`src/rtl/logic_sweep_unit.sv`:
```
// logic_sweep_unit
// Registered, parametrised bitwise-function unit with two operand sources:
//   direct mode - operands arrive over a valid/ready handshake;
//   sweep mode  - an internal 2*WIDTH-bit counter walks every (a,b) pair,
//                 a-major / b-minor, emitting the full truth table once.
// Functions (op): 00 ANDN (~a & b), 01 XNOR, 10 AND, 11 XOR.
//
// Ports
//   clk, rst_n           rising-edge clock, synchronous active-low reset
//   op                   function select (latched at sweep start)
//   start                one-cycle sweep request (wins over in_valid in IDLE)
//   in_valid/in_ready    direct-mode handshake (in_ready is combinational)
//   in_a, in_b           direct-mode operands
//   out_valid/out_ready  single-stage result register handshake
//   out_a, out_b, out_s  registered entry: operands and result
//   busy                 high in SWEEP and DONE
//   done                 one-cycle pulse when the sweep completes
//   ones_count           (LOGIC_SWEEP_STATS_EN only) sum of popcount(out_s)
//                        over the entries of the current/last sweep
//
// Optional feature macro: LOGIC_SWEEP_STATS_EN
module logic_sweep_unit #(
    parameter int unsigned WIDTH = 4
) (
    input  logic             clk,
    input  logic             rst_n,
    input  logic [1:0]       op,
    input  logic             start,
    input  logic             in_valid,
    output logic             in_ready,
    input  logic [WIDTH-1:0] in_a,
    input  logic [WIDTH-1:0] in_b,
    output logic             out_valid,
    input  logic             out_ready,
    output logic [WIDTH-1:0] out_a,
    output logic [WIDTH-1:0] out_b,
    output logic [WIDTH-1:0] out_s,
    output logic             busy,
`ifdef LOGIC_SWEEP_STATS_EN
    output logic             done,
    output logic [2*WIDTH+3:0] ones_count
`else
    output logic             done
`endif
);

    localparam int unsigned CNT_W  = 2 * WIDTH;
    localparam int unsigned STAT_W = 2 * WIDTH + 4;

    typedef enum logic [1:0] {
        ST_IDLE  = 2'd0,
        ST_SWEEP = 2'd1,
        ST_DONE  = 2'd2
    } state_e;

    // Bitwise function table shared by both operand sources.
    function automatic logic [WIDTH-1:0] eval_fn(
        input logic [1:0]       f,
        input logic [WIDTH-1:0] a,
        input logic [WIDTH-1:0] b
    );
        logic [WIDTH-1:0] r;
        case (f)
            2'b00:   r = ~a & b;
            2'b01:   r = ~(a ^ b);
            2'b10:   r = a & b;
            default: r = a ^ b;
        endcase
        return r;
    endfunction

    state_e             state_q, state_d;
    logic [CNT_W-1:0]   cnt_q;
    logic [1:0]         op_q;
    logic               out_valid_q;
    logic [WIDTH-1:0]   out_a_q, out_b_q, out_s_q;
    logic               busy_q, done_q;

    logic               load_c;
    logic               in_ready_c;
    logic               ent_vld_c;
    logic [WIDTH-1:0]   ent_a_c, ent_b_c, ent_s_c;

    // State register.
    always_ff @(posedge clk) begin
        if (!rst_n) begin
            state_q <= ST_IDLE;
        end else begin
            state_q <= state_d;
        end
    end

    // Next-state logic; the sweep ends on the cycle that loads the all-ones entry.
    always_comb begin
        state_d = state_q;
        case (state_q)
            ST_IDLE:  if (start) state_d = ST_SWEEP;
            ST_SWEEP: if (load_c && (cnt_q == '1)) state_d = ST_DONE;
            ST_DONE:  state_d = ST_IDLE;
            default:  state_d = ST_IDLE;
        endcase
    end

    // Output/entry-select logic: picks the operand source and handshake.
    always_comb begin
        load_c     = !out_valid_q || out_ready;
        in_ready_c = 1'b0;
        ent_vld_c  = 1'b0;
        ent_a_c    = in_a;
        ent_b_c    = in_b;
        ent_s_c    = eval_fn(op, in_a, in_b);
        case (state_q)
            ST_IDLE: begin
                // start has priority: no direct operand is taken that cycle
                in_ready_c = rst_n && !start && load_c;
                ent_vld_c  = in_valid && in_ready_c;
            end
            ST_SWEEP: begin
                ent_vld_c = load_c;
                ent_a_c   = cnt_q[CNT_W-1:WIDTH];
                ent_b_c   = cnt_q[WIDTH-1:0];
                ent_s_c   = eval_fn(op_q, cnt_q[CNT_W-1:WIDTH], cnt_q[WIDTH-1:0]);
            end
            default: begin
                in_ready_c = 1'b0;
                ent_vld_c  = 1'b0;
            end
        endcase
    end

    // Result register, sweep counter, latched function and status flags.
    always_ff @(posedge clk) begin
        if (!rst_n) begin
            out_valid_q <= 1'b0;
            out_a_q     <= '0;
            out_b_q     <= '0;
            out_s_q     <= '0;
            cnt_q       <= '0;
            op_q        <= 2'b00;
            busy_q      <= 1'b0;
            done_q      <= 1'b0;
        end else begin
            if (load_c) begin
                out_valid_q <= ent_vld_c;
                if (ent_vld_c) begin
                    out_a_q <= ent_a_c;
                    out_b_q <= ent_b_c;
                    out_s_q <= ent_s_c;
                end
            end
            if ((state_q == ST_IDLE) && start) begin
                op_q  <= op;
                cnt_q <= '0;
            end else if ((state_q == ST_SWEEP) && load_c) begin
                cnt_q <= cnt_q + CNT_W'(1);
            end
            busy_q <= (state_d != ST_IDLE);
            done_q <= (state_d == ST_DONE);
        end
    end

`ifdef LOGIC_SWEEP_STATS_EN
    function automatic logic [STAT_W-1:0] popcount(input logic [WIDTH-1:0] x);
        logic [STAT_W-1:0] n;
        n = '0;
        for (int i = 0; i < int'(WIDTH); i++) begin
            n = n + STAT_W'(x[i]);
        end
        return n;
    endfunction

    logic [STAT_W-1:0] ones_q;

    // Ones accumulator over sweep entries only.
    always_ff @(posedge clk) begin
        if (!rst_n) begin
            ones_q <= '0;
        end else if ((state_q == ST_IDLE) && start) begin
            ones_q <= '0;
        end else if ((state_q == ST_SWEEP) && load_c) begin
            ones_q <= ones_q + popcount(ent_s_c);
        end
    end

    assign ones_count = ones_q;
`endif

    assign in_ready  = in_ready_c;
    assign out_valid = out_valid_q;
    assign out_a     = out_a_q;
    assign out_b     = out_b_q;
    assign out_s     = out_s_q;
    assign busy      = busy_q;
    assign done      = done_q;

endmodule
```
`config.mk`:
```
export PLATFORM = ihp-sg13g2
export DESIGN_NAME = logic_sweep_unit
export DESIGN_NICKNAME = d
export VERILOG_FILES = /design/src/rtl/logic_sweep_unit.sv
export SDC_FILE = /design/constraint.sdc
export NUM_CORES = 1
export LEC_CHECK = 0
export BUFFER_PORTS_ARGS = -buffer_cell sg13g2_buf_2
export CELL_PAD_IN_SITES_DETAIL_PLACEMENT = 0
export CELL_PAD_IN_SITES_GLOBAL_PLACEMENT = 2
export CORE_ASPECT_RATIO = 1.25
export CORE_UTILIZATION = 39
export CTS_BUF_LIST = sg13g2_buf_4 sg13g2_buf_8
export CTS_CLUSTER_DIAMETER = 80
export DETAILED_ROUTE_END_ITERATION = 8
export GPL_ROUTABILITY_DRIVEN = 0
export PLACE_DENSITY = 0.82
export SETUP_SLACK_MARGIN = 0.2
export SLEW_MARGIN = 20
export SYNTH_ARGS = -nofsm -noshare
export SYNTH_HDL_FRONTEND = slang
export SYNTH_SLANG_ARGS = --single-unit
```
`constraint.sdc`:
```
create_clock -name clk -period 1.45 [get_ports clk]
set_clock_uncertainty 0.1 [all_clocks]
set_input_delay 0 -clock clk [delete_from_list [all_inputs] [get_ports clk]]
set_output_delay 0 -clock clk [all_outputs]
set_load 0.02 [all_outputs]
```
======== Yosys cells after proc, flatten, opt, wreduce, memory -nomap -nowiden ========
Cells that the tools add are included.
storage, ports and cells
  logic and storage cells ................. 53
  bits of input ports ..................... 15
  output and inout port bits .............. 16
  flip-flop bits (word level) ............. 27
cells by class
  multiplexer cells ....................... 10
  equal/unequal tests ..................... 7
  add/subtract/negate cells ............... 1
  reductions and logical operators ........ 15
  bitwise logic cells ..................... 11
operators by type and width
  kind                                                  count
  one-hot mux 4 bit (3 select lines)                    2
  AND 4 bit                                             4
  inverter 4 bit                                        4
  two-way mux 4 bit                                     3
  adder 8 x 1 -> 8 bit (second input constant)          1
  equality test 8 bit (second input constant)           1
  XOR 4 bit                                             2
  equality test 2 x 1 -> 1 bit (second input constant)  3
  equality test 2 bit (second input constant)           3
  logical AND 1 bit                                     6
  logical NOT 2 bit                                     3
  two-way mux 2 bit                                     2
  one-hot mux 2 bit (2 select lines)                    1
  logical NOT 1 bit                                     2
  one-hot mux 1 bit (2 select lines)                    1
  AND reduction 2 bit                                   1
  nonzero test 2 bit                                    1
  OR reduction 2 bit                                    1
  logical OR 1 bit                                      1
  two-way mux 1 bit                                     1
  inverter 1 bit                                        1

======== Logic depth before layout (Yosys ltp) ========
Gate-level depths: netlist of the first run.
  word-level depth ........................ 6
  gate-level depth with buffers ........... 6
  mapped depth without buffers ............ 4

======== Worst setup path after synthesis of the first run ========
No wires, ideal clock.
  kind .................................... reg-to-reg
  start ................................... register, netlist name done
  end ..................................... register out_a_q[3] (netlist: out_a[3])
  library setup time ...................... 117 ps
  arrival ................................. 903 ps
  stages on the path, launching flop included .. 7
  period minus slack after synthesis ...... 1,120 ps
  path buffers ............................ 2
  required time ........................... 1,233 ps
  slack ................................... 330 ps
  path through ............................ dfrbpq_1 nand2b_1 buf_4 buf_4 mux2_1 mux2_1 and2_1
RTL lines
  item                    line  text
  end signal: assignment  146   out_a_q <= ent_a_c;
  end: declaration        76    logic [WIDTH-1:0] out_a_q, out_b_q, out_s_q;

==> reports/results.ini, run 1 <==
[route]
metal2_length_mm = 3.15
wirelength_mm = 5.32
wl_metal3_mm = 2.09
drc = 0
postRouteAntennaNets = 0
avgViaCountPerCell = 5.16
vias = 1192
first_iter_violations = 69
wire_per_inst_um = 23.0
dr_wl_metal4_um = 74
first_pass_iters = 5

[layout]
final.fill_count = 446
drive_gt1_share_pct = 18.2
final_cell_mix = buf_2, mux2_1, dfrbpq_1, tiehi, xnor2_1
fin_nets = 246
fin_area_um2 = 3520
area_growth_pct = 20.5
final_common_cell = buf_2
diodes = 0

[timing]
holdWs_ps = 43.6
fmax_ghz = 0.829
timing_hold_violations_final = 0
setup-violations-final = 0
drv_fanout = 0
rsz0062_at_grt = yes
worstMarginPinSlew_ps = 289
fin_tns_setup_ps = 0
slew_violations = 0
period_needed_ps = 1210
relSlewSlack_pct = 88.5
post-route-period-util_pct = 83.2

[power]
power.total_uw = 1540
vdd_drop_max_v = 0.00219
power.leakage_uw = 0.245
power_density_nw_per_um2 = 438

[floorplanning]
n_tap_cell = 0
start_util_pct = 40.3
core_region_area_um2 = 7260
core.rowCount = 25
ios = 31
die_width_um = 112
die_h_um = 132
die_area_um2 = 14800

[clock_network]
clk_pin_slew_worst_paths_ps = 50
cts-buffers-inserted = 5
clock-sinks = 26
cts_buffer_depth = 2
htree_levels = 2
cts_root_buffer = buf_4
tritoncts = built
clk_latency_ps = 190

[worst_setup_path]
path_cells = nand2b_1 > buf_2 > nor4_1 > xnor2_1 > nor2_1
cp_data_required_time_ps = 1430
max_stage_delay_ps = 230
cp.arrival_ps = 1180
critPathTopFamily = simple AND/OR/NAND/NOR gates
worstSetupStartpointType = flip-flop
critPathSlowestCell = dfrbpq_1
path_max_fanout = 8
worst-path-buf-inv = 1
crit_type = reg2reg
cp-end-kind = flip-flop

[synthesis]
yosys_warnings = 1
syn-cell-area_um2 = 2920
syn_inst = 160
seq_area_frac_synth_pct = 43.6
syn_avg_cell_area_um2 = 18.3
yosys_register_bits = 26
netlist_top_cells_area = dfrbpq_1, mux2_1, xnor2_1
netlist.area_leader.share_pct = 43.6
synth.distinct_cells = 24
synth_area_leader_cell = dfrbpq_1

[run]
max_cap_viol_count = 0

[placed_design]
dpl_cell_area_um2 = 3340
place.port_buffers = 30
place_hpwl_mm = 4.31

[grt]
grt_max_degree = 9
grt_pass1_wl_mm = 8.40
track_usage_pct = 5.22
overflow = 0
grt_pass1_vias = 1277
antenna_found_initial = 0

[status]
status = complete, no violations

[worst_hold_path]
hp-class = in2reg

[worst min-delay path: stages]
cell and delay [ps]:
buf_2 60, nor2b_1 90, o21ai_1 120, inv_1 30
[layer usage]
layer,share of wire (%),track usage (%),vias to the layer above
Metal1,-,-,673
Metal2,59,14.1,498
Metal3,39,7.53,21
Metal4,1.4,0,0
Metal5,0,0,-
[timing repair]
| item | CTS | global route |
|---|---|---|
| setup endpoints to repair | 8 | 14 |
| hold buffers | 3 | 0 |
| setup buffers | 3 | 2 |
| resized for setup | 0 | 3 |
| hold endpoints to repair | 5 | 0 |
| pin swaps | 1 | 2 |
[registers in the layout (all words and copies together) (netlist names)]
register,flops
state_q,1
cnt_q,8
out_s,4
out_a,4
op_q,2
busy,1
out_valid,1
out_b,4
done,1
[cell usage after synthesis]
library cell,instances
mux2_1,30
dfrbpq_1,26
xnor2_1,24
nand2_1,11
and2_1,10
nor2_1,10
inv_1,7
nand3b_1,6
nor4_1,6
buf_1,5
o21ai_1,5
buf_4,3
nor3_1,3
a221oi_1,2
nand2b_1,2
nand3_1,2
a21oi_1,1
and3_1,1
buf_16,1
buf_2,1
nand2_2,1
nand4_1,1
nor2b_1,1
tiehi,1
[path summary, 6_finish.rpt]
path | from | endpoint | slack (ps) | cells after the start
hold / removal | out_ready | out_valid$_SDFFE_PN0P_ | 40 | 4
setup reg to reg | done$_SDFF_PN0_ | cnt_q[6]$_SDFFE_PP0P_ | 240 | 5
hold reg to reg | out_s[2]$_SDFFE_PN0P_ | out_s[2]$_SDFFE_PN0P_ | 200 | 2
setup / recovery | done$_SDFF_PN0_ | cnt_q[6]$_SDFFE_PP0P_ | 240 | 5
[kinds of logic after synthesis]
logic type             share of synthesized area (%)
AO/OA/AOI/OAI                                   2.86
other                                          0.248
XOR/XNOR                                        11.9
AND/OR/NAND/NOR                                 16.8
multiplexers                                    18.6
flip-flops                                      43.6
buffers and inverters                           5.90
[cell type report]
type | count | area, µm² | area share [%]
multi-input cells | 116 | 1470 | 41.7
clock inverters | 2 | 10.9 | 0.309
inverters | 7 | 38.1 | 1.08
tie cells | 26 | 189 | 5.36
clock buffers | 5 | 72.6 | 2.06
flip-flops and latches | 26 | 1270 | 36.2
repair buffers | 49 | 468 | 13.3
[through the flow]
| step | utilization [%] | worst slack [ps] | instances |
|---|---|---|---|
| floorplan | - | 330 | 185 |
| global placement | 46.0 | 219 | 216 |
| detailed placement | 46.0 | 169 | 216 |
| CTS | 48.1 | 205 | 229 |
| global route | 48.5 | 189 | 231 |
| finish | 48.5 | 244 | 231 |
[power breakdown]
group          internal [µW]  switching [µW]  total (µW)
Sequential              1010            15.2        1020
Clock                    132             152         284
Combinational            127             108         235
(Power assumes the default switching activity.)
==> run 2: changes to the inputs <==
CORE_UTILIZATION = 35   (was 39)
PLACE_DENSITY = 0.77   (was 0.82)
clock period = 1 ns   (was 1.45 ns; I/O delays follow)
==> reports/results.ini, run 2 (same netlist as run 1, synthesis figures left out) <==
[status]
status = finished, violations left
violations = setup timing

[grt]
use_metal2_pct = 15.4  ; +1.3 points
track_usage_pct = 5.33  ; +0.11 points
grt_pass1_wl_mm = 9.48  ; +13%
antenna_found_initial = 0  ; unchanged
top_usage_layer = Metal2
grt_util_metal4_pct = 0  ; unchanged
metal3_usage_pct = 7.03  ; -0.50 points
grt_max_degree = 9  ; unchanged
grt_pass1_vias = 1389  ; +8.8%
overflow = 0  ; unchanged

[worst_hold_path]
hp-start = start
hp-class = in2reg

[layout]
largest-register = cnt_q
final_cell_mix = buf_2, mux2_1, tiehi, buf_1, xnor2_1
largest_reg_flops = 8  ; unchanged
area_growth_pct = 39.9
drive_gt1_share_pct = 31.8  ; +14 points
final_common_cell = buf_2
fin_nets = 278  ; +13%
diodes = 0  ; unchanged

[timing]
relSlewSlack_pct = 92.8  ; +4.4 points
period_needed_ps = 1090  ; -113 ps
rsz0062_at_grt = yes
post-route-period-util_pct = 109  ; +26 points
timing_hold_violations_final = 0  ; unchanged
holdWs_ps = 20.5  ; -23.1 ps
drv_fanout = 0  ; unchanged
slew_violations = 0  ; unchanged
setup_slack_ps = -93.1  ; -337 ps
setup-violations-final = 20  ; +20
fmax_ghz = 0.915  ; +10%
worstMarginPinSlew_ps = 180  ; -109 ps

[route]
drc = 0  ; unchanged
wire_per_inst_um = 22.9  ; -0.53%
vias = 1315  ; +10%
wirelength_mm = 6.04  ; +14%
first_pass_iters = 4  ; -1
avgViaCountPerCell = 4.98  ; -3.5%
first_iter_violations = 38  ; -45%
postRouteAntennaNets = 0  ; unchanged

[power]
power.leakage_uw = 0.273  ; +12%
power_density_nw_per_um2 = 577  ; +32%
switching_share_pct = 19.0  ; +1.1 points
power_frac_clock_pct = 18.5  ; about the same
p_int_uw = 1910  ; +51%
pwr-share-comb_pct = 18.5  ; +3.2 points
vdd_drop_max_v = 0.00310  ; +41%
seqPwrFrac_pct = 63.0  ; -3.3 points
power_switching_uw = 447  ; +62%

[clock_network]
tritoncts = built
clock-sinks = 26  ; unchanged
cts_root_buffer = buf_4
cts_buffer_depth = 2  ; unchanged
htree_levels = 2  ; unchanged
clk_latency_ps = 200  ; about the same
clk_pin_slew_worst_paths_ps = 50  ; about the same
cts-buffers-inserted = 5  ; unchanged

[floorplanning]
core.rowCount = 26  ; +4.0%
start_util_pct = 36.6  ; -3.6 points
core_region_area_um2 = 7970  ; +9.8%
n_tap_cell = 0  ; unchanged
ios = 31  ; unchanged
die_area_um2 = 16000  ; +8.1%
die_h_um = 137  ; +4.1%
die_width_um = 117  ; +3.8%

[worst_setup_path]
crit_start = state_q[0]$_SDFF_PN0_
worstSetupStartpointType = flip-flop
path_max_fanout = 4  ; -4
r2r_start = state_q[0]$_SDFF_PN0_
cp.arrival_ps = 1080  ; -100 ps
cp-end-kind = flip-flop
crit_type = reg2reg
cp_data_required_time_ps = 990  ; -440 ps

[placed_design]
pre_cts_ws_ps = -105  ; -274 ps
place.port_buffers = 30  ; unchanged
place_hpwl_mm = 4.72  ; +9.4%

[run]
max_cap_viol_count = 0  ; unchanged

run 2: what timing repair did:
| item | in CTS | in global routing |
|---|---|---|
| setup endpoints to repair | 26 | 27 |
| hold buffers | 1 | 0 |
| hold endpoints to repair | 1 | 0 |
| pin swaps | 6 | 9 |
| resized for setup | 12 | 19 |
| setup buffers | 9 | 8 |
run 2: worst max-delay path, stage by stage (launching register included):
cell      delay [ps]
dfrbpq_2         210
buf_2             80
nand2b_1          90
buf_8            110
buf_8             80
mux2_1           120
mux2_1           120
and2_1            80
run 2: power groups by stage:
stage	clock network (µW)	registers [µW]	logic, µW
floorplan	0	1520	245
global placement	0	1510	356
detailed placement	0	1510	364
CTS	456	1480	389
global route	496	1480	471
finish	436	1480	436
run 2: final cells by class:
cell class | count | area [µm²]
fillers | 447 | 3890
repair buffers | 81 | 902
clock buffers | 5 | 72.6
flip-flops and latches | 26 | 1290
tie cells | 26 | 189
clock inverters | 3 | 16.3
multi-input cells | 116 | 1570
inverters | 7 | 43.5
run 2: worst paths after layout:
check | end | slack (ps) | depth (start not counted)
setup reg to reg | out_a[0]$_SDFFE_PN0P_ | -90 | 7
setup / recovery | out_a[0]$_SDFFE_PN0P_ | -90 | 7
hold / removal | busy$_SDFF_PN0_ | 20 | 4
hold reg to reg | out_s[1]$_SDFFE_PN0P_ | 210 | 2
run 2: layer usage:
metal	routed length, µm	vias to the layer above
Metal1	-	738
Metal2	3800	565
Metal3	2140	12
Metal4	104	0
Metal5	0	-
run 2: stage by stage:
step           std cells  utilization (%)  setup TNS, ps  cell area (µm²)  total power (µW)
4_1_cts              256             48.8          -1170             3890              2330
6_report             264             51.3          -1200             4090              2360
5_1_grt              264             51.3          -2260             4090              2450
3_5_place_dp         238             45.9          -1140             3660              1870
3_3_place_gp         238             45.9           -178             3660              1860
2_1_floorplan        185                -          -82.1             3230              1760
==> run 3: changes to the inputs <==
CELL_PAD_IN_SITES_DETAIL_PLACEMENT = 1   (was 0)
==> reports/results.ini, run 3 (same netlist as run 1, synthesis figures left out) <==
[worst_setup_path]
cp_data_required_time_ps = 990  ; about the same
max_stage_delay_ps = 220  ; about the same
critPathSlowestCell = dfrbpq_2
path_max_fanout = 7  ; +3
worstSetupStartpointType = flip-flop
cp.arrival_ps = 1100  ; +20 ps
path_cells = inv_4 > a221oi_1 > buf_4 > mux2_1 > and2_1
critPathTopFamily = buffers and inverters
worst-path-buf-inv = 2  ; -1
crit_type = reg2reg
cp-end-kind = flip-flop

[power]
power_density_nw_per_um2 = 576  ; -0.11%
power_switching_uw = 463  ; +3.5%
seqPwrFrac_pct = 62.7  ; -0.3 points
power.total_uw = 2360  ; +0.38%
power_frac_clock_pct = 18.7  ; +0.2 points
pwr-share-comb_pct = 18.6  ; about the same
vdd_drop_max_v = 0.00538  ; +74%
switching_share_pct = 19.6  ; +0.58 points
p_int_uw = 1900  ; -0.34%
power.leakage_uw = 0.237  ; -13%

[floorplanning]
die_width_um = 117  ; unchanged
n_tap_cell = 0  ; unchanged
ios = 31  ; unchanged
die_h_um = 137  ; unchanged
core_region_area_um2 = 7970  ; unchanged
core.rowCount = 26  ; unchanged
die_area_um2 = 16000  ; unchanged
start_util_pct = 36.6  ; unchanged

[timing]
holdWs_ps = 31.7  ; +11.2 ps
setup-violations-final = 24  ; +20%
setup_slack_ps = -118  ; -24.7 ps
slew_violations = 0  ; unchanged
period_needed_ps = 1120  ; +24.7 ps
drv_fanout = 0  ; unchanged
fin_tns_setup_ps = -1560  ; -355 ps
rsz0062_at_grt = yes
fmax_ghz = 0.895  ; -2.2%
timing_hold_violations_final = 0  ; unchanged
worstMarginPinSlew_ps = 209  ; +29.3 ps
post-route-period-util_pct = 112  ; +2.5 points
relSlewSlack_pct = 91.7  ; -1.2 points

[status]
status = finished, violations left
violations = setup timing

[layout]
final.fill_count = 558  ; +25%
area_growth_pct = 40.6
diodes = 0  ; unchanged
largest_reg_flops = 8  ; unchanged
final_common_cell = buf_2
drive_gt1_share_pct = 33.7  ; +1.9 points
final_cell_mix = buf_2, mux2_1, tiehi, xnor2_1, buf_1
fin_nets = 278  ; unchanged
largest-register = cnt_q

[grt]
grt_pass1_wl_mm = 11.0  ; +16%
track_usage_pct = 6.25  ; +0.92 points
grt_pass1_vias = 1495  ; +7.6%
overflow = 0  ; unchanged
grt_max_degree = 9  ; unchanged
antenna_found_initial = 0  ; unchanged

[route]
wire_per_inst_um = 26.7  ; +17%
first_pass_iters = 4  ; unchanged
drc = 0  ; unchanged
vias = 1399  ; +6.4%
avgViaCountPerCell = 5.30  ; +6.4%
postRouteAntennaNets = 0  ; unchanged
wirelength_mm = 7.05  ; +17%
first_iter_violations = 118  ; +210%

[placed_design]
place_hpwl_mm = 5.41  ; +15%
place.port_buffers = 30  ; unchanged
pre_cts_ws_ps = -113  ; -7.69 ps

[clock_network]
cts_buffer_depth = 2  ; unchanged
cts_root_buffer = buf_4
clk_latency_ps = 200  ; about the same
tritoncts = built
cts-buffers-inserted = 5  ; unchanged
clk_pin_slew_worst_paths_ps = 50  ; about the same
htree_levels = 2  ; unchanged
clock-sinks = 26  ; unchanged

[worst_hold_path]
hp-class = in2reg

[run]
max_cap_viol_count = 0  ; unchanged

run 3: cell count changes in the layout (fill, tap and decap cells not counted):
cell	before	now
buf_2	40	43
buf_1	26	21
buf_4	7	9
run 3: path summary, 6_finish.rpt:
kind	startpoint	end	slack (ps)	cells past startpoint
min reg2reg	out_s[2]$_SDFFE_PN0P_	out_s[2]$_SDFFE_PN0P_	200	2
max reg2reg	state_q[0]$_SDFF_PN0_	out_b[1]$_SDFFE_PN0P_	-120	5
max	state_q[0]$_SDFF_PN0_	out_b[1]$_SDFFE_PN0P_	-120	5
min	op[1]	op_q[1]$_SDFFE_PN0P_	30	3
run 3: cell type report:
| class | count | area [µm²] | share of cell area [%] |
|---|---|---|---|
| sequential | 26 | 1290 | 31.5 |
| timing repair buffer | 81 | 922 | 22.4 |
| inverter | 7 | 43.5 | 1.06 |
| clock inverter | 3 | 16.3 | 0.398 |
| tie | 26 | 189 | 4.60 |
| clock buffer | 5 | 72.6 | 1.77 |
| multi-input combinational | 116 | 1570 | 38.3 |
run 3: through the flow:
step,std cells,cell area [µm²],util (%)
floorplan,185,3230,-
global placement,238,3660,45.9
detailed placement,238,3660,45.9
CTS,261,4010,50.3
global route,264,4110,51.5
finish,264,4110,51.5
run 3: what timing repair did:
action | in CTS | in global routing
gates resized for setup | 23 | 9
pin swaps | 15 | 6
setup endpoints to repair | 26 | 27
hold buffers | 1 | 0
setup buffers | 14 | 3
endpoints found under the hold margin | 1 | 0
run 3: metal layers:
| layer | vias up | GRT usage [%] | wire length [µm] |
|---|---|---|---|
| Metal2 | 636 | 19.1 | 4490 |
| Metal3 | 25 | 7.45 | 2420 |
| Metal4 | 0 | 0 | 142 |
| Metal1 | 738 | - | - |
| Metal5 | - | 0 | 0 |
run 3: power by group through the flow:
stage | clock (µW) | combinational, µW | sequential [µW]
floorplan | 0 | 245 | 1520
global placement | 0 | 356 | 1510
detailed placement | 0 | 370 | 1510
CTS | 459 | 415 | 1480
global route | 501 | 473 | 1480
finish | 442 | 439 | 1480
run 3: worst reg2reg max path, stage by stage (launching register included):
cell      delay [ps]
dfrbpq_2         220
inv_4             40
a221oi_1         200
buf_4            190
mux2_1           180
and2_1            80
